[config.mk]
export PLATFORM = ihp-sg13g2
export DESIGN_NAME = alu_arbiter
export DESIGN_NICKNAME = d
export VERILOG_FILES = /design/src/rtl/alu_arbiter.sv
export SDC_FILE = /design/constraint.sdc
export NUM_CORES = 1
export LEC_CHECK = 0
export ABC_CLOCK_PERIOD_IN_PS = 1300
export BUFFER_PORTS_ARGS = -buffer_cell sg13g2_buf_4
export CELL_PAD_IN_SITES_DETAIL_PLACEMENT = 0
export CELL_PAD_IN_SITES_GLOBAL_PLACEMENT = 2
export CORE_MARGIN = 22
export CORE_UTILIZATION = 30
export CTS_CLUSTER_SIZE = 6
export DETAILED_ROUTE_END_ITERATION = 8
export PLACE_DENSITY = 0.88
export SLEW_MARGIN = 20
export SYNTH_ARGS = -nofsm -noshare
export SYNTH_HDL_FRONTEND = slang
export SYNTH_SLANG_ARGS = --single-unit
[constraint.sdc]
create_clock -name clk -period 1.3 [get_ports clk]
set_input_delay 0.26 -clock clk [delete_from_list [all_inputs] [get_ports clk]]
set_output_delay 0.26 -clock clk [all_outputs]
set_load 0.02 [all_outputs]
[src/rtl/alu_arbiter.sv]
// Shares one RV32IMA ALU between the execute stage (port 0) and the AMO unit (port 1).
// Latency: accept on edge N, ALU evaluates in N+1, response valid from N+2.
// Backpressure: a held response blocks new accepts; a pending request may be accepted in the handshake cycle.

package rv32ima_pkg;
  localparam int BIT_WIDTH = 32;

  typedef enum logic [3:0] {
    ALU_ADD  = 4'd0,
    ALU_SUB  = 4'd1,
    ALU_AND  = 4'd2,
    ALU_OR   = 4'd3,
    ALU_XOR  = 4'd4,
    ALU_SLL  = 4'd5,
    ALU_SRL  = 4'd6,
    ALU_SRA  = 4'd7,
    ALU_SLT  = 4'd8,
    ALU_SLTU = 4'd9
  } ALUOP_t;
endpackage

module alu_arbiter #(
  parameter int BIT_WIDTH = rv32ima_pkg::BIT_WIDTH,
  parameter int MAX_WAIT  = 4
) (
  input  logic                   clk,
  input  logic                   rst,
  // port 0: integer execute stage
  input  logic                   r0_valid,
  output logic                   r0_ready,
  input  rv32ima_pkg::ALUOP_t    r0_op,
  input  logic [BIT_WIDTH-1:0]   r0_in1,
  input  logic [BIT_WIDTH-1:0]   r0_in2,
  output logic                   r0_rsp_valid,
  input  logic                   r0_rsp_ready,
  output logic [BIT_WIDTH-1:0]   r0_out,
  output logic [3:0]             r0_flags,
  // port 1: atomic/AMO unit
  input  logic                   r1_valid,
  output logic                   r1_ready,
  input  rv32ima_pkg::ALUOP_t    r1_op,
  input  logic [BIT_WIDTH-1:0]   r1_in1,
  input  logic [BIT_WIDTH-1:0]   r1_in2,
  output logic                   r1_rsp_valid,
  input  logic                   r1_rsp_ready,
  output logic [BIT_WIDTH-1:0]   r1_out,
  output logic [3:0]             r1_flags,
  // shared ALU
  output rv32ima_pkg::ALUOP_t    alu_op,
  output logic [BIT_WIDTH-1:0]   alu_in1,
  output logic [BIT_WIDTH-1:0]   alu_in2,
  input  logic [BIT_WIDTH-1:0]   alu_out,
  input  logic                   alu_zero,
  input  logic                   alu_neg,
  input  logic                   alu_overflow,
  input  logic                   alu_carry
);

  typedef enum logic [1:0] {IDLE, EXEC, RESP} state_t;

  localparam logic [3:0] MAX_W = 4'(MAX_WAIT);

  state_t               state, state_d;
  logic                 owner;
  rv32ima_pkg::ALUOP_t  op_q;
  logic [BIT_WIDTH-1:0] in1_q, in2_q, out_q;
  logic [3:0]           flags_q;
  logic [3:0]           wait_cnt;

  logic grant_vld, grant;
  logic rsp_hs, window, accept;

  // Operands only move on an accept, so the ALU sees stable inputs through EXEC.
  assign alu_op  = op_q;
  assign alu_in1 = in1_q;
  assign alu_in2 = in2_q;

  assign r0_out   = out_q;
  assign r1_out   = out_q;
  assign r0_flags = flags_q;
  assign r1_flags = flags_q;

  // Fixed priority to port 0 unless port 1 has aged out.
  always_comb begin
    grant_vld = 1'b0;
    grant     = 1'b0;
    if (r1_valid && (wait_cnt == MAX_W)) begin
      grant_vld = 1'b1;
      grant     = 1'b1;
    end else if (r0_valid) begin
      grant_vld = 1'b1;
      grant     = 1'b0;
    end else if (r1_valid) begin
      grant_vld = 1'b1;
      grant     = 1'b1;
    end
  end

  // Accept window opens when idle or when the current response is being consumed.
  assign rsp_hs   = (state == RESP) && (owner ? r1_rsp_ready : r0_rsp_ready);
  assign window   = (state == IDLE) || rsp_hs;
  assign accept   = window && grant_vld;
  assign r0_ready = window && grant_vld && !grant;
  assign r1_ready = window && grant_vld && grant;

  // Next-state and response-valid decode.
  always_comb begin
    state_d      = state;
    r0_rsp_valid = 1'b0;
    r1_rsp_valid = 1'b0;
    case (state)
      IDLE: begin
        if (accept) state_d = EXEC;
      end
      EXEC: begin
        state_d = RESP;
      end
      RESP: begin
        r0_rsp_valid = !owner;
        r1_rsp_valid = owner;
        if (accept)      state_d = EXEC;
        else if (rsp_hs) state_d = IDLE;
      end
      default: state_d = IDLE;
    endcase
  end

  // State register; reset drops any in-flight operation.
  always_ff @(posedge clk) begin
    if (rst) state <= IDLE;
    else     state <= state_d;
  end

  // Latch the winning request and its owner on accept.
  always_ff @(posedge clk) begin
    if (rst) begin
      owner <= 1'b0;
      op_q  <= rv32ima_pkg::ALU_ADD;
      in1_q <= '0;
      in2_q <= '0;
    end else if (accept) begin
      owner <= grant;
      op_q  <= grant ? r1_op  : r0_op;
      in1_q <= grant ? r1_in1 : r0_in1;
      in2_q <= grant ? r1_in2 : r0_in2;
    end
  end

  // Capture the ALU result one cycle after the operands were registered.
  always_ff @(posedge clk) begin
    if (rst) begin
      out_q   <= '0;
      flags_q <= '0;
    end else if (state == EXEC) begin
      out_q   <= alu_out;
      flags_q <= {alu_carry, alu_overflow, alu_neg, alu_zero};
    end
  end

  // Aging counter: cycles port 1 has been valid without acceptance, saturating.
  always_ff @(posedge clk) begin
    if (rst) begin
      wait_cnt <= '0;
    end else if (!r1_valid || (accept && grant)) begin
      wait_cnt <= '0;
    end else if (wait_cnt != MAX_W) begin
      wait_cnt <= wait_cnt + 4'd1;
    end
  end

endmodule

==> results of run 1 <==
==> cell usage after synthesis, types with 5 or more instances <==
cell type	instances
inv_1	70
buf_8	8
nor2_1	5
nand2_1	75
buf_4	7
a221oi_1	136
dfrbpq_1	111
nand3_1	69
and2_1	68
buf_16	7
buf_2	20
buf_1	77
a21oi_1	39
==> where the power goes <==
group | switching, mW | internal [mW]
registers | 0.133 | 5.00
logic | 0.956 | 1.17
clock network | 1.00 | 1.85
total | 2.09 | 8.02
==> kinds of logic (layout without fill, tap and decap cells) <==
| kind of cell | after synthesis | count (layout) | synth area share, % |
|---|---|---|---|
| other | 1 | 111 | 0.0625 |
| xor gates and xnor gates | 3 | 3 | 0.375 |
| and+or+nand+nor | 231 | 231 | 17.0 |
| buffers and inverters | 192 | 574 | 15.2 |
| AOI/OAI and AO/OA | 179 | 179 | 20.4 |
| muxes | 1 | 1 | 0.172 |
| DFF | 111 | 111 | 46.8 |
==> layout by cell type (no fill, tap or decap), drive strengths merged <==
cell and n:
inv 74, dfrbpq 111, a21o 1, and3 1
nor2 6, mux2 1, a21oi 39, buf 500
xnor2 1, or3 1, nor4 1, nand2 75
nor3 3, tiehi 111, or4 1, xor2 2
nand3 69, or2 1, and2 68, a221oi 136
nand2b 3, o21ai 3, nor2b 2
==> sequential cells by signal, summed over array words and instances (netlist names) <==
name      flops
alu_in1      32
alu_in2      32
alu_op        4
owner         1
r0_flags      4
r0_out       32
state         2
wait_cnt      4
==> how the worst max path moves through the flow <==
stage,start,endpoint,slack (ns),depth (start not counted)
finish,owner,r0_ready,-0.17,6
global route,owner,r0_ready,-0.27,6
CTS,owner,r0_ready,-0.23,6
detailed placement,r0_rsp_ready,alu_in2[25],-0.06,8
global placement,r0_rsp_ready,alu_in2[21],-0.02,8
floorplan,r0_rsp_ready,r0_ready,0.06,7
==> per-layer routing <==
metal   GRT usage [%]  share of wire, %  wire, um  vias to the layer above
Metal4         0.0754               1.5       551                        0
Metal5              0                 0         0                        -
Metal3           15.8                51     19400                       82
Metal1              -                 -         -                     3499
Metal2           18.7                47     17800                     2978
==> cell type report <==
| class | count | area [um^2] | share of cell area, % |
|---|---|---|---|
| inverters | 73 | 414 | 2.22 |
| clock inverters | 1 | 5.44 | 0.0292 |
| repair buffers | 483 | 6810 | 36.5 |
| clock buffers | 17 | 749 | 4.02 |
| multi-input cells | 414 | 4410 | 23.7 |
| flip-flops and latches | 111 | 5440 | 29.2 |
| tie cells | 111 | 806 | 4.32 |
==> worst min-delay path, delay by kind of cell <==
kind	cells	cell delay, ns
AOI/OAI and AO/OA	1	0.05
buffers and inverters	1	0.06
and+or+nand+nor	1	0.03
==> stage by stage <==
step	cell area [um^2]	TNS, ns	utilization (%)
floorplan	12400	0	-
CTS	18100	-5.25	47.9
detailed placement	17300	-0.707	45.7
global route	18600	-6.10	49.2
global placement	17300	-0.145	45.7
finish	18600	-0.831	49.2
==> timing repair <==
item	CTS	global route
hold buffers	0	0
resized for setup	9	41
setup buffers	3	10
endpoints found under the setup margin	7	70
pin swaps	5	50
==> flow_metrics.py, run 1 <==
metrics = {
    "sta": {
        "timing.final.crit_period_ns": 1.47,
        "finalHoldViolCount": 0,
        "relSlewSlack_pct": 90.8,
        "hold_ws_ns": 0.126,
        "timing.final.crit_share_pct": 113,
        "drv_fanout": 1,
        "skew_ns": 0.00389,
        "timing.final.max_slew_violations": 0,
        "finalWorstSetupSlack_ns": -0.168,
        "setup_violations": 35,
        "max_freq_ghz": 0.681,
        "rsz0062_at_grt": "yes",
        "tightest_slew_ns": 0.230,
    },
    "global_route": {
        "grt_first_pass_wirelength_mm": 55.2,
        "antenna_found_initial": 0,
        "grt_pass1_vias": 7271,
        "grt_max_degree": 17,
        "grt.total_usage_pct": 8.57,
        "grt_overflow": 0,
    },
    "setup_path": {
        "cp-start-kind": "flip-flop",
        "r2r_cells": 9,
        "critical_path_class": "reg -> out",
        "reg2reg_setup_slack_ns": -0.04,
        "path_cells": "mux2_2 > o21ai_1 > or2_1 > buf_8 > a21oi_2 > buf_4",
        "timing.rr.start": "owner",
        "worstPathRequired_ns": 1.04,
        "r2r-end": "alu_in1[22]",
        "arrival_ns": 1.21,
        "path_delay_family": "flip-flops",
        "path_buf_inv": 2,
        "crit_slowest_cell": "dfrbpq_2",
        "path_max_fanout": 2,
        "endpoint_kind": "primary output",
        "slowest_delay_ns": 0.20,
    },
    "layout": {
        "nets": 1389,
        "diodes": 0,
        "synthToLayoutAreaGrowth_pct": 60.5,
        "fill_cells": 2191,
        "drive_above_1_share_pct": 34.9,
        "finalNonFillerCells": 1210,
    },
    "die": {
        "die_y_um": 241,
        "die_x_um": 241,
        "rows": 51,
        "io_pins": 322,
        "tap_cells": 0,
        "start_util_pct": 30.7,
        "die-area_um2": 57900,
        "coreArea_um2": 37800,
    },
    "pwr": {
        "ir_drop_mv": 15.2,
        "p_leak_nw": 1370,
        "power.density_nw_per_um2": 543,
        "finalPower_mw": 10.1,
    },
    "routing": {
        "wirelength_mm": 37.7,
        "ant_nets": 0,
        "dr.first_iter.drc_count": 377,
        "drc": 0,
        "drt_pass1_iterations": 4,
        "vias": 6559,
        "post_drt_wl_per_cell_um": 31.2,
        "vias_per_cell": 5.42,
    },
    "hold_path": {
        "hp-start": "alu_out[11]",
        "holdPathEnd": "r0_out[11]",
        "hold_path.class": "in -> reg",
        "hold_depth": 3,
    },
    "outcome": {
        "violations": "max-fanout violations, negative setup slack",
        "outcome": "complete, but fails checks",
    },
    "job": {
        "cap_viol_max_count": 0,
    },
    "clocking": {
        "clockBufferDepth": 2,
        "cts-htree-levels": 4,
        "cts_buffers": 17,
        "cts.root.buffer_cell": "buf_8",
        "clk_pin_slew_ns": 0.03,
        "clkLatencyLatePin_ns": 0.30,
        "cts_tree": "built",
        "clock-sinks": 111,
    },
    "synthesis": {
        "syn_avg_cell_area_um2": 16.2,
        "netlist_area_um2": 11600,
        "yosys_warnings": 1,
        "synth_top_area_cell": "dfrbpq_1",
        "ys_ff_latch": 111,
        "yosysUniqueCellTypes": 31,
        "synth_area_leaders": "dfrbpq_1 (47%), a221oi_1 (17%), nand3_1 (5.4%), and2_1 (5.3%), buf_1 (4.8%)",
        "syn_inst": 718,
        "synth_top_area_share_pct": 46.8,
        "synthFlopType": "dfrbpq_1",
        "yosysSeqAreaShare_pct": 46.8,
    },
    "placed_design": {
        "dpl_worst_slack_ns": -0.0559,
        "place_congestion": 0.640,
        "io_buffers": 321,
        "hpwl_mm": 31.9,
        "dp.cells": 1182,
    },
}
No activity file was read; power rests on OpenSTA's default activity.
==> inputs of run 2 (changes only) <==
--- a/config.mk
+++ b/config.mk
@@ -9,7 +9,7 @@
 export BUFFER_PORTS_ARGS = -buffer_cell sg13g2_buf_4
 export CELL_PAD_IN_SITES_DETAIL_PLACEMENT = 0
 export CELL_PAD_IN_SITES_GLOBAL_PLACEMENT = 2
-export CORE_MARGIN = 22
+export CORE_MARGIN = 24
 export CORE_UTILIZATION = 30
 export CTS_CLUSTER_SIZE = 6
 export DETAILED_ROUTE_END_ITERATION = 8
==> run 2 against run 1 <==
  * The run still ends with max-fanout violations, negative setup slack unresolved
  * Global-route usage decreased by 0.17 points
  * Non-clock buffer count down 5
  * Setup slack worse by 0.024 ns
  * Cell count decreased by 0.41%
  * Sequential share of layout area decreased by 0.092 points
  * Via count decreased by 0.64%
  * Die area up 3.4%
  * Final area is 0.28% higher
  * Flip-flop and latch count unchanged
  * Register-to-register slack got worse by 0.07 ns
==> flow_metrics.py, run 2 (synthesized netlist as in run 1, its figures left out) <==
metrics = {
    "layout": {
        "drive_above_1_share_pct": 35.1,
        "fill_cells": 2213,
        "mostFrequentLayoutCells": "buf_4 (330), a221oi_1 (136), tiehi (111), dfrbpq_1 (110), buf_1 (84)",
        "layout_commonest_cell": "buf_4",
        "synthToLayoutAreaGrowth_pct": 60.9,
        "nets": 1384,
        "diodes": 0,
    },
    "sta": {
        "tightest_slew_ns": 0.208,
        "timing.final.crit_share_pct": 115,
        "max_freq_ghz": 0.670,
        "finalWorstSetupSlack_ns": -0.192,
        "timing.final.max_slew_violations": 0,
        "timing.final.crit_period_ns": 1.49,
        "finalHoldViolCount": 0,
        "hold_ws_ns": 0.118,
        "rsz0062_at_grt": "yes",
        "fin_tns_setup_ns": -3.00,
        "skew_ns": 0.00914,
        "relSlewSlack_pct": 91.7,
        "drv_fanout": 1,
        "setup_violations": 50,
    },
    "global_route": {
        "grt_first_pass_wirelength_mm": 55.7,
        "grt_pass1_vias": 7343,
        "antenna_found_initial": 0,
        "grt.total_usage_pct": 8.40,
        "grt_overflow": 0,
        "grt_max_degree": 17,
    },
    "outcome": {
        "violations": "max-fanout violations, negative setup slack",
        "outcome": "complete, but fails checks",
    },
    "routing": {
        "dr.first_iter.drc_count": 439,
        "post_drt_wl_per_cell_um": 32.0,
        "wl_metal4_um": 220,
        "drc": 0,
        "ant_nets": 0,
        "vias": 6517,
        "wirelength_mm": 38.5,
        "dr.max_layer_used": "Metal5",
        "drt_pass1_iterations": 5,
        "wl_metal3_mm": 19.8,
        "vias_per_cell": 5.41,
        "wl_metal2_mm": 18.5,
    },
    "pwr": {
        "power.density_nw_per_um2": 543,
        "pwr-share-seq_pct": 50.6,
        "p_switching_mw": 2.11,
        "swShare_pct": 20.8,
        "comb_power_share_pct": 21.1,
        "p_leak_nw": 1360,
        "clkPwrFrac_pct": 28.3,
        "ir_drop_mv": 10.1,
        "p_int_mw": 8.03,
    },
    "setup_path": {
        "worstPathRequired_ns": 1.04,
        "endpoint_kind": "primary output",
        "path_buf_inv": 3,
        "arrival_ns": 1.23,
        "crit_slowest_cell": "dfrbpq_2",
        "path_cells": "mux2_2 > o21ai_1 > buf_2 > or2_1 > buf_8 > a21oi_2 > buf_8",
        "cp-start-kind": "flip-flop",
        "critical_path_class": "reg -> out",
        "slowest_delay_ns": 0.20,
        "cpMostUsedCell": "buf_8",
        "path_max_fanout": 3,
        "path_delay_family": "buffers and inverters",
    },
    "die": {
        "start_util_pct": 30.7,
        "coreArea_um2": 37800,
        "io_pins": 322,
        "die-area_um2": 59900,
        "die_x_um": 245,
        "rows": 51,
        "die_y_um": 245,
        "tap_cells": 0,
    },
    "placed_design": {
        "io_buffers": 321,
        "hpwl_mm": 32.7,
        "place_congestion": 0.600,
        "dpl_worst_slack_ns": -0.165,
    },
    "hold_path": {
        "hold_path.class": "in -> reg",
    },
    "clocking": {
        "cts_hold_buffers": 0,
        "clk_pin_slew_ns": 0.03,
        "cts-htree-levels": 4,
        "cts_buffers": 17,
        "clockBufferDepth": 2,
        "clock-sinks": 111,
        "cts.root.buffer_cell": "buf_8",
        "cts_tree": "built",
        "clkLatencyLatePin_ns": 0.31,
    },
    "job": {
        "cap_viol_max_count": 0,
    },
}
run 2: worst min-delay path: stages:
cell and delay [ns]:
buf_4 0.06, nand2_1 0.03, a21oi_1 0.04
run 2: path summary, 6_finish.rpt:
kind | start | to | slack, ns | cells after the start
worst min-delay path | alu_carry | r0_flags[3] | 0.12 | 3
worst min register to register | alu_in1[8] | alu_in1[8] | 0.31 | 2
worst max register to register | owner | alu_in2[17] | -0.11 | 10
worst max-delay path | owner | r0_ready | -0.19 | 7
run 2: through the flow:
step | utilization (%) | cells | area [um^2] | total power [mW]
6_report | 49.4 | 1205 | 18700 | 10.1
5_1_grt | 49.4 | 1205 | 18700 | 10.5
4_1_cts | 48.2 | 1206 | 18200 | 10.1
3_5_place_dp | 45.5 | 1173 | 17200 | 7.10
3_3_place_gp | 45.4 | 1171 | 17200 | 7.07
2_1_floorplan | - | 828 | 12400 | 6.08
run 2: routing by layer:
metal / up-vias / global-route usage, %
Metal1: 3484 / -
Metal2: 2974 / 18.5
Metal3: 57 / 15.4
Metal4: 2 / 0
Metal5: - / 0
run 2: layout make-up:
| class | instances | area, um^2 | share of cell area (%) |
|---|---|---|---|
| multi-input combinational | 414 | 4440 | 23.8 |
| timing repair buffer | 478 | 6830 | 36.6 |
| sequential | 111 | 5440 | 29.1 |
| clock inverter | 1 | 5.44 | 0.0291 |
| tie | 111 | 806 | 4.31 |
| clock buffer | 17 | 749 | 4.01 |
| inverter | 73 | 414 | 2.21 |
run 2: power groups by stage:
stage	sequential, mW	combinational, mW	clock, mW
2_1_floorplan	5.29	0.793	0
3_3_place_gp	5.17	1.90	0
3_5_place_dp	5.18	1.92	0
4_1_cts	5.13	2.00	2.93
5_1_grt	5.16	2.31	3.07
6_report	5.13	2.14	2.87
run 2: timing repair:
item / CTS / global route
setup buffers: 15 / 9
endpoints found under the setup margin: 18 / 74
resized for setup: 30 / 34
pin swaps: 41 / 46
==> inputs of run 3 (changes only) <==
--- a/config.mk
+++ b/config.mk
@@ -5,6 +5,7 @@
 export SDC_FILE = /design/constraint.sdc
 export NUM_CORES = 1
 export LEC_CHECK = 0
+export ABC_AREA = 1
 export ABC_CLOCK_PERIOD_IN_PS = 1300
 export BUFFER_PORTS_ARGS = -buffer_cell sg13g2_buf_4
 export CELL_PAD_IN_SITES_DETAIL_PLACEMENT = 0
@@ -13,6 +14,7 @@
 export CORE_UTILIZATION = 30
 export CTS_CLUSTER_SIZE = 6
 export DETAILED_ROUTE_END_ITERATION = 8
+export HOLD_SLACK_MARGIN = 0.06
 export PLACE_DENSITY = 0.88
 export SLEW_MARGIN = 20
 export SYNTH_ARGS = -nofsm -noshare
==> run 3 against run 2 <==
  * Highest routed layer is now Metal4
  * Synthesized cell count increased by 26%
  * Cell count rose by 14%
  * The run ends with max-fanout violations unresolved
  * Utilization fell by 3.2 points
  * Sequential share of layout area down 0.46 points
  * First-iteration DRC count is 54% lower
  * Critical endpoint is now wait_cnt[0]
  * Critical path depth is 8 higher
  * Sequential power up 4.7%
  * Die area up 7.4%
==> flow_metrics.py, run 3 <==
metrics = {
    "outcome": {
        "outcome": "complete, but fails checks",
        "violations": "max-fanout violations",
    },
    "routing": {
        "dr.first_iter.drc_count": 202,
        "ant_nets": 0,
        "drc": 0,
        "post_drt_wl_per_cell_um": 25.4,
        "wl_metal2_mm": 17.0,
        "vias": 6352,
        "vias_per_cell": 4.61,
        "drt_pass1_iterations": 4,
        "wirelength_mm": 35.0,
        "wl_metal3_mm": 17.8,
        "wl_metal4_um": 261,
    },
    "sta": {
        "tightest_slew_ns": 0.237,
        "finalHoldViolCount": 0,
        "timing.final.max_slew_violations": 0,
        "timing.final.crit_share_pct": 98.9,
        "fin_tns_setup_ns": 0,
        "setup_violations": 0,
        "drv_fanout": 1,
        "relSlewSlack_pct": 90.6,
        "rsz0062_at_grt": "yes",
        "max_freq_ghz": 0.778,
        "skew_ns": 0.00412,
        "timing.final.crit_period_ns": 1.29,
    },
    "placed_design": {
        "hpwl_mm": 30.1,
        "dp.cells": 1342,
        "place_congestion": 0.619,
        "io_buffers": 321,
    },
    "layout": {
        "finalNonFillerCells": 1378,
        "synthToLayoutAreaGrowth_pct": 49.7,
        "drive_above_1_share_pct": 47.1,
        "nets": 1557,
        "diodes": 0,
        "mostFrequentLayoutCells": "buf_4 (337), nand2_1 (157), nand2_2 (125), nor2_2 (120), inv_1 (112)",
        "layout_commonest_cell": "buf_4",
    },
    "setup_path": {
        "r2r_cells": 15,
        "path_max_fanout": 2,
        "critical_path_class": "reg -> reg",
        "worstPathRequired_ns": 1.49,
        "cp-startpoint": "wait_cnt[0]",
        "cp-start-kind": "flip-flop",
        "arrival_ns": 1.47,
        "r2r-end": "wait_cnt[0]",
        "endpoint_kind": "flip-flop",
        "timing.rr.start": "wait_cnt[0]",
        "reg2reg_setup_slack_ns": 0.01,
        "crit_path_end": "wait_cnt[0]",
    },
    "synthesis": {
        "synth_top_area_cell": "dfrbpq_1",
        "syn_avg_cell_area_um2": 14.1,
        "ys_top_cells_by_count": "nand2_1 (158), nand2_2 (124), nor2_2 (120)",
        "synthFlopType": "dfrbpq_1",
        "syn_inst": 902,
        "synth_area_leaders": "dfrbpq_1 (43%), nand2_2 (11%), nor2_2 (10%), nand2_1 (9.0%), nand3_1 (5.2%)",
        "yosysUniqueCellTypes": 22,
        "yosys_warnings": 1,
        "synth_top_area_share_pct": 42.9,
        "netlist_area_um2": 12700,
        "yosysMostFrequentCell": "nand2_1",
        "yosysSeqAreaShare_pct": 42.9,
        "ys_ff_latch": 111,
    },
    "global_route": {
        "grt.total_usage_pct": 7.17,
        "grt_pass1_vias": 6933,
        "grt_overflow": 0,
        "grt_first_pass_wirelength_mm": 51.1,
        "antenna_found_initial": 0,
        "grt_max_degree": 17,
    },
    "pwr": {
        "power.density_nw_per_um2": 583,
        "ir_drop_mv": 20.3,
        "p_leak_nw": 1520,
    },
    "hold_path": {
        "hold_path.class": "in -> reg",
    },
    "die": {
        "start_util_pct": 30.8,
        "die_y_um": 254,
        "io_pins": 322,
        "rows": 53,
        "die-area_um2": 64300,
        "tap_cells": 0,
        "coreArea_um2": 41200,
        "die_x_um": 254,
    },
    "clocking": {
        "clk_pin_slew_ns": 0.03,
        "cts-htree-levels": 4,
        "clock-sinks": 111,
        "cts.root.buffer_cell": "buf_8",
        "cts_tree": "built",
        "clkLatencyLatePin_ns": 0.30,
        "cts_hold_buffers": 0,
        "cts_buffers": 17,
        "clockBufferDepth": 2,
    },
    "job": {
        "cap_viol_max_count": 0,
    },
}
==> run 3: cell count changes in the layout (fill, tap and decap cells not counted), moves of 7 or more <==
cell / delta
a221oi_1: -136
nand2_2: +125
nor2_2: +119
nand2_1: +82
and2_1: -68
inv_1: +41
o21ai_1: +33
buf_1: -22
nor2_1: +21
buf_16: -13
buf_8: -11
buf_4: +7
==> run 3: critical path: stages, from the launching register on <==
cell	delay [ns]
dfrbpq_2	0.19
nor2_2	0.06
nand3_1	0.12
buf_1	0.10
buf_1	0.06
buf_1	0.06
buf_1	0.07
buf_1	0.07
buf_1	0.06
buf_1	0.06
buf_1	0.07
buf_1	0.06
buf_1	0.06
buf_1	0.06
nand2b_1	0.03
nor2_1	0.03
==> run 3: kinds of logic (layout without fill, tap and decap cells) <==
group                  Yosys count  count (layout)  synth area share (%)
XOR/XNOR                         2               2                 0.229
other                            1             111                0.0572
flip-flops                     111             111                  42.9
AO/OA/AOI/OAI                   73              73                  5.22
buffers and inverters          208             574                  14.5
AND/OR/NAND/NOR                507             507                  37.2
==> run 3: timing repair <==
action	CTS	global route
setup endpoints to repair	2	37
pin swaps	4	6
setup buffers	19	1
resized for setup	7	20
==> run 3: worst min-delay path by stage <==
stage | slack, ns | depth (start not counted) | endpoint | start
2_1_floorplan | 0.31 | 1 | state[1] | rst
3_3_place_gp | 0.33 | 2 | r0_flags[1] | r0_flags[1]
3_5_place_dp | 0.34 | 2 | wait_cnt[0] | wait_cnt[0]
4_1_cts | 0.07 | 2 | state[0] | rst
5_1_grt | 0.08 | 2 | state[0] | rst
6_report | 0.10 | 2 | state[1] | rst
==> run 3: final cells by class <==
cell class	instances	area (um^2)
tie cells	111	806
clock buffers	17	749
multi-input cells	582	5410
inverters	114	630
repair buffers	442	5950
fillers	2609	22200
clock inverters	1	5.44
flip-flops and latches	111	5440
==> run 3: routing by layer <==
layer	up-vias	global-route usage (%)	part of all wire [%]
Metal3	41	13.1	51
Metal5	-	0	0
Metal2	2691	15.7	49
Metal1	3620	-	-
Metal4	0	0	0.74
==> run 3: power breakdown <==
part	switching (mW)	internal, mW
registers	0.184	5.18
clock network	1.01	1.85
logic	1.46	1.38
==> run 3: through the flow <==
| step | util (%) | power (mW) | worst slack, ns | hold slack (ns) | area, um^2 |
|---|---|---|---|---|---|
| floorplan | - | 7.06 | 0.174 | 0.313 | 13500 |
| global placement | 43.7 | 8.23 | 0.0667 | 0.333 | 18000 |
| detailed placement | 43.7 | 8.25 | 0.0537 | 0.339 | 18000 |
| CTS | 46.0 | 11.2 | -0.000158 | 0.0734 | 18900 |
| global route | 46.1 | 11.6 | -0.0833 | 0.0751 | 19000 |
| finish | 46.1 | 11.1 | 0.0144 | 0.100 | 19000 |
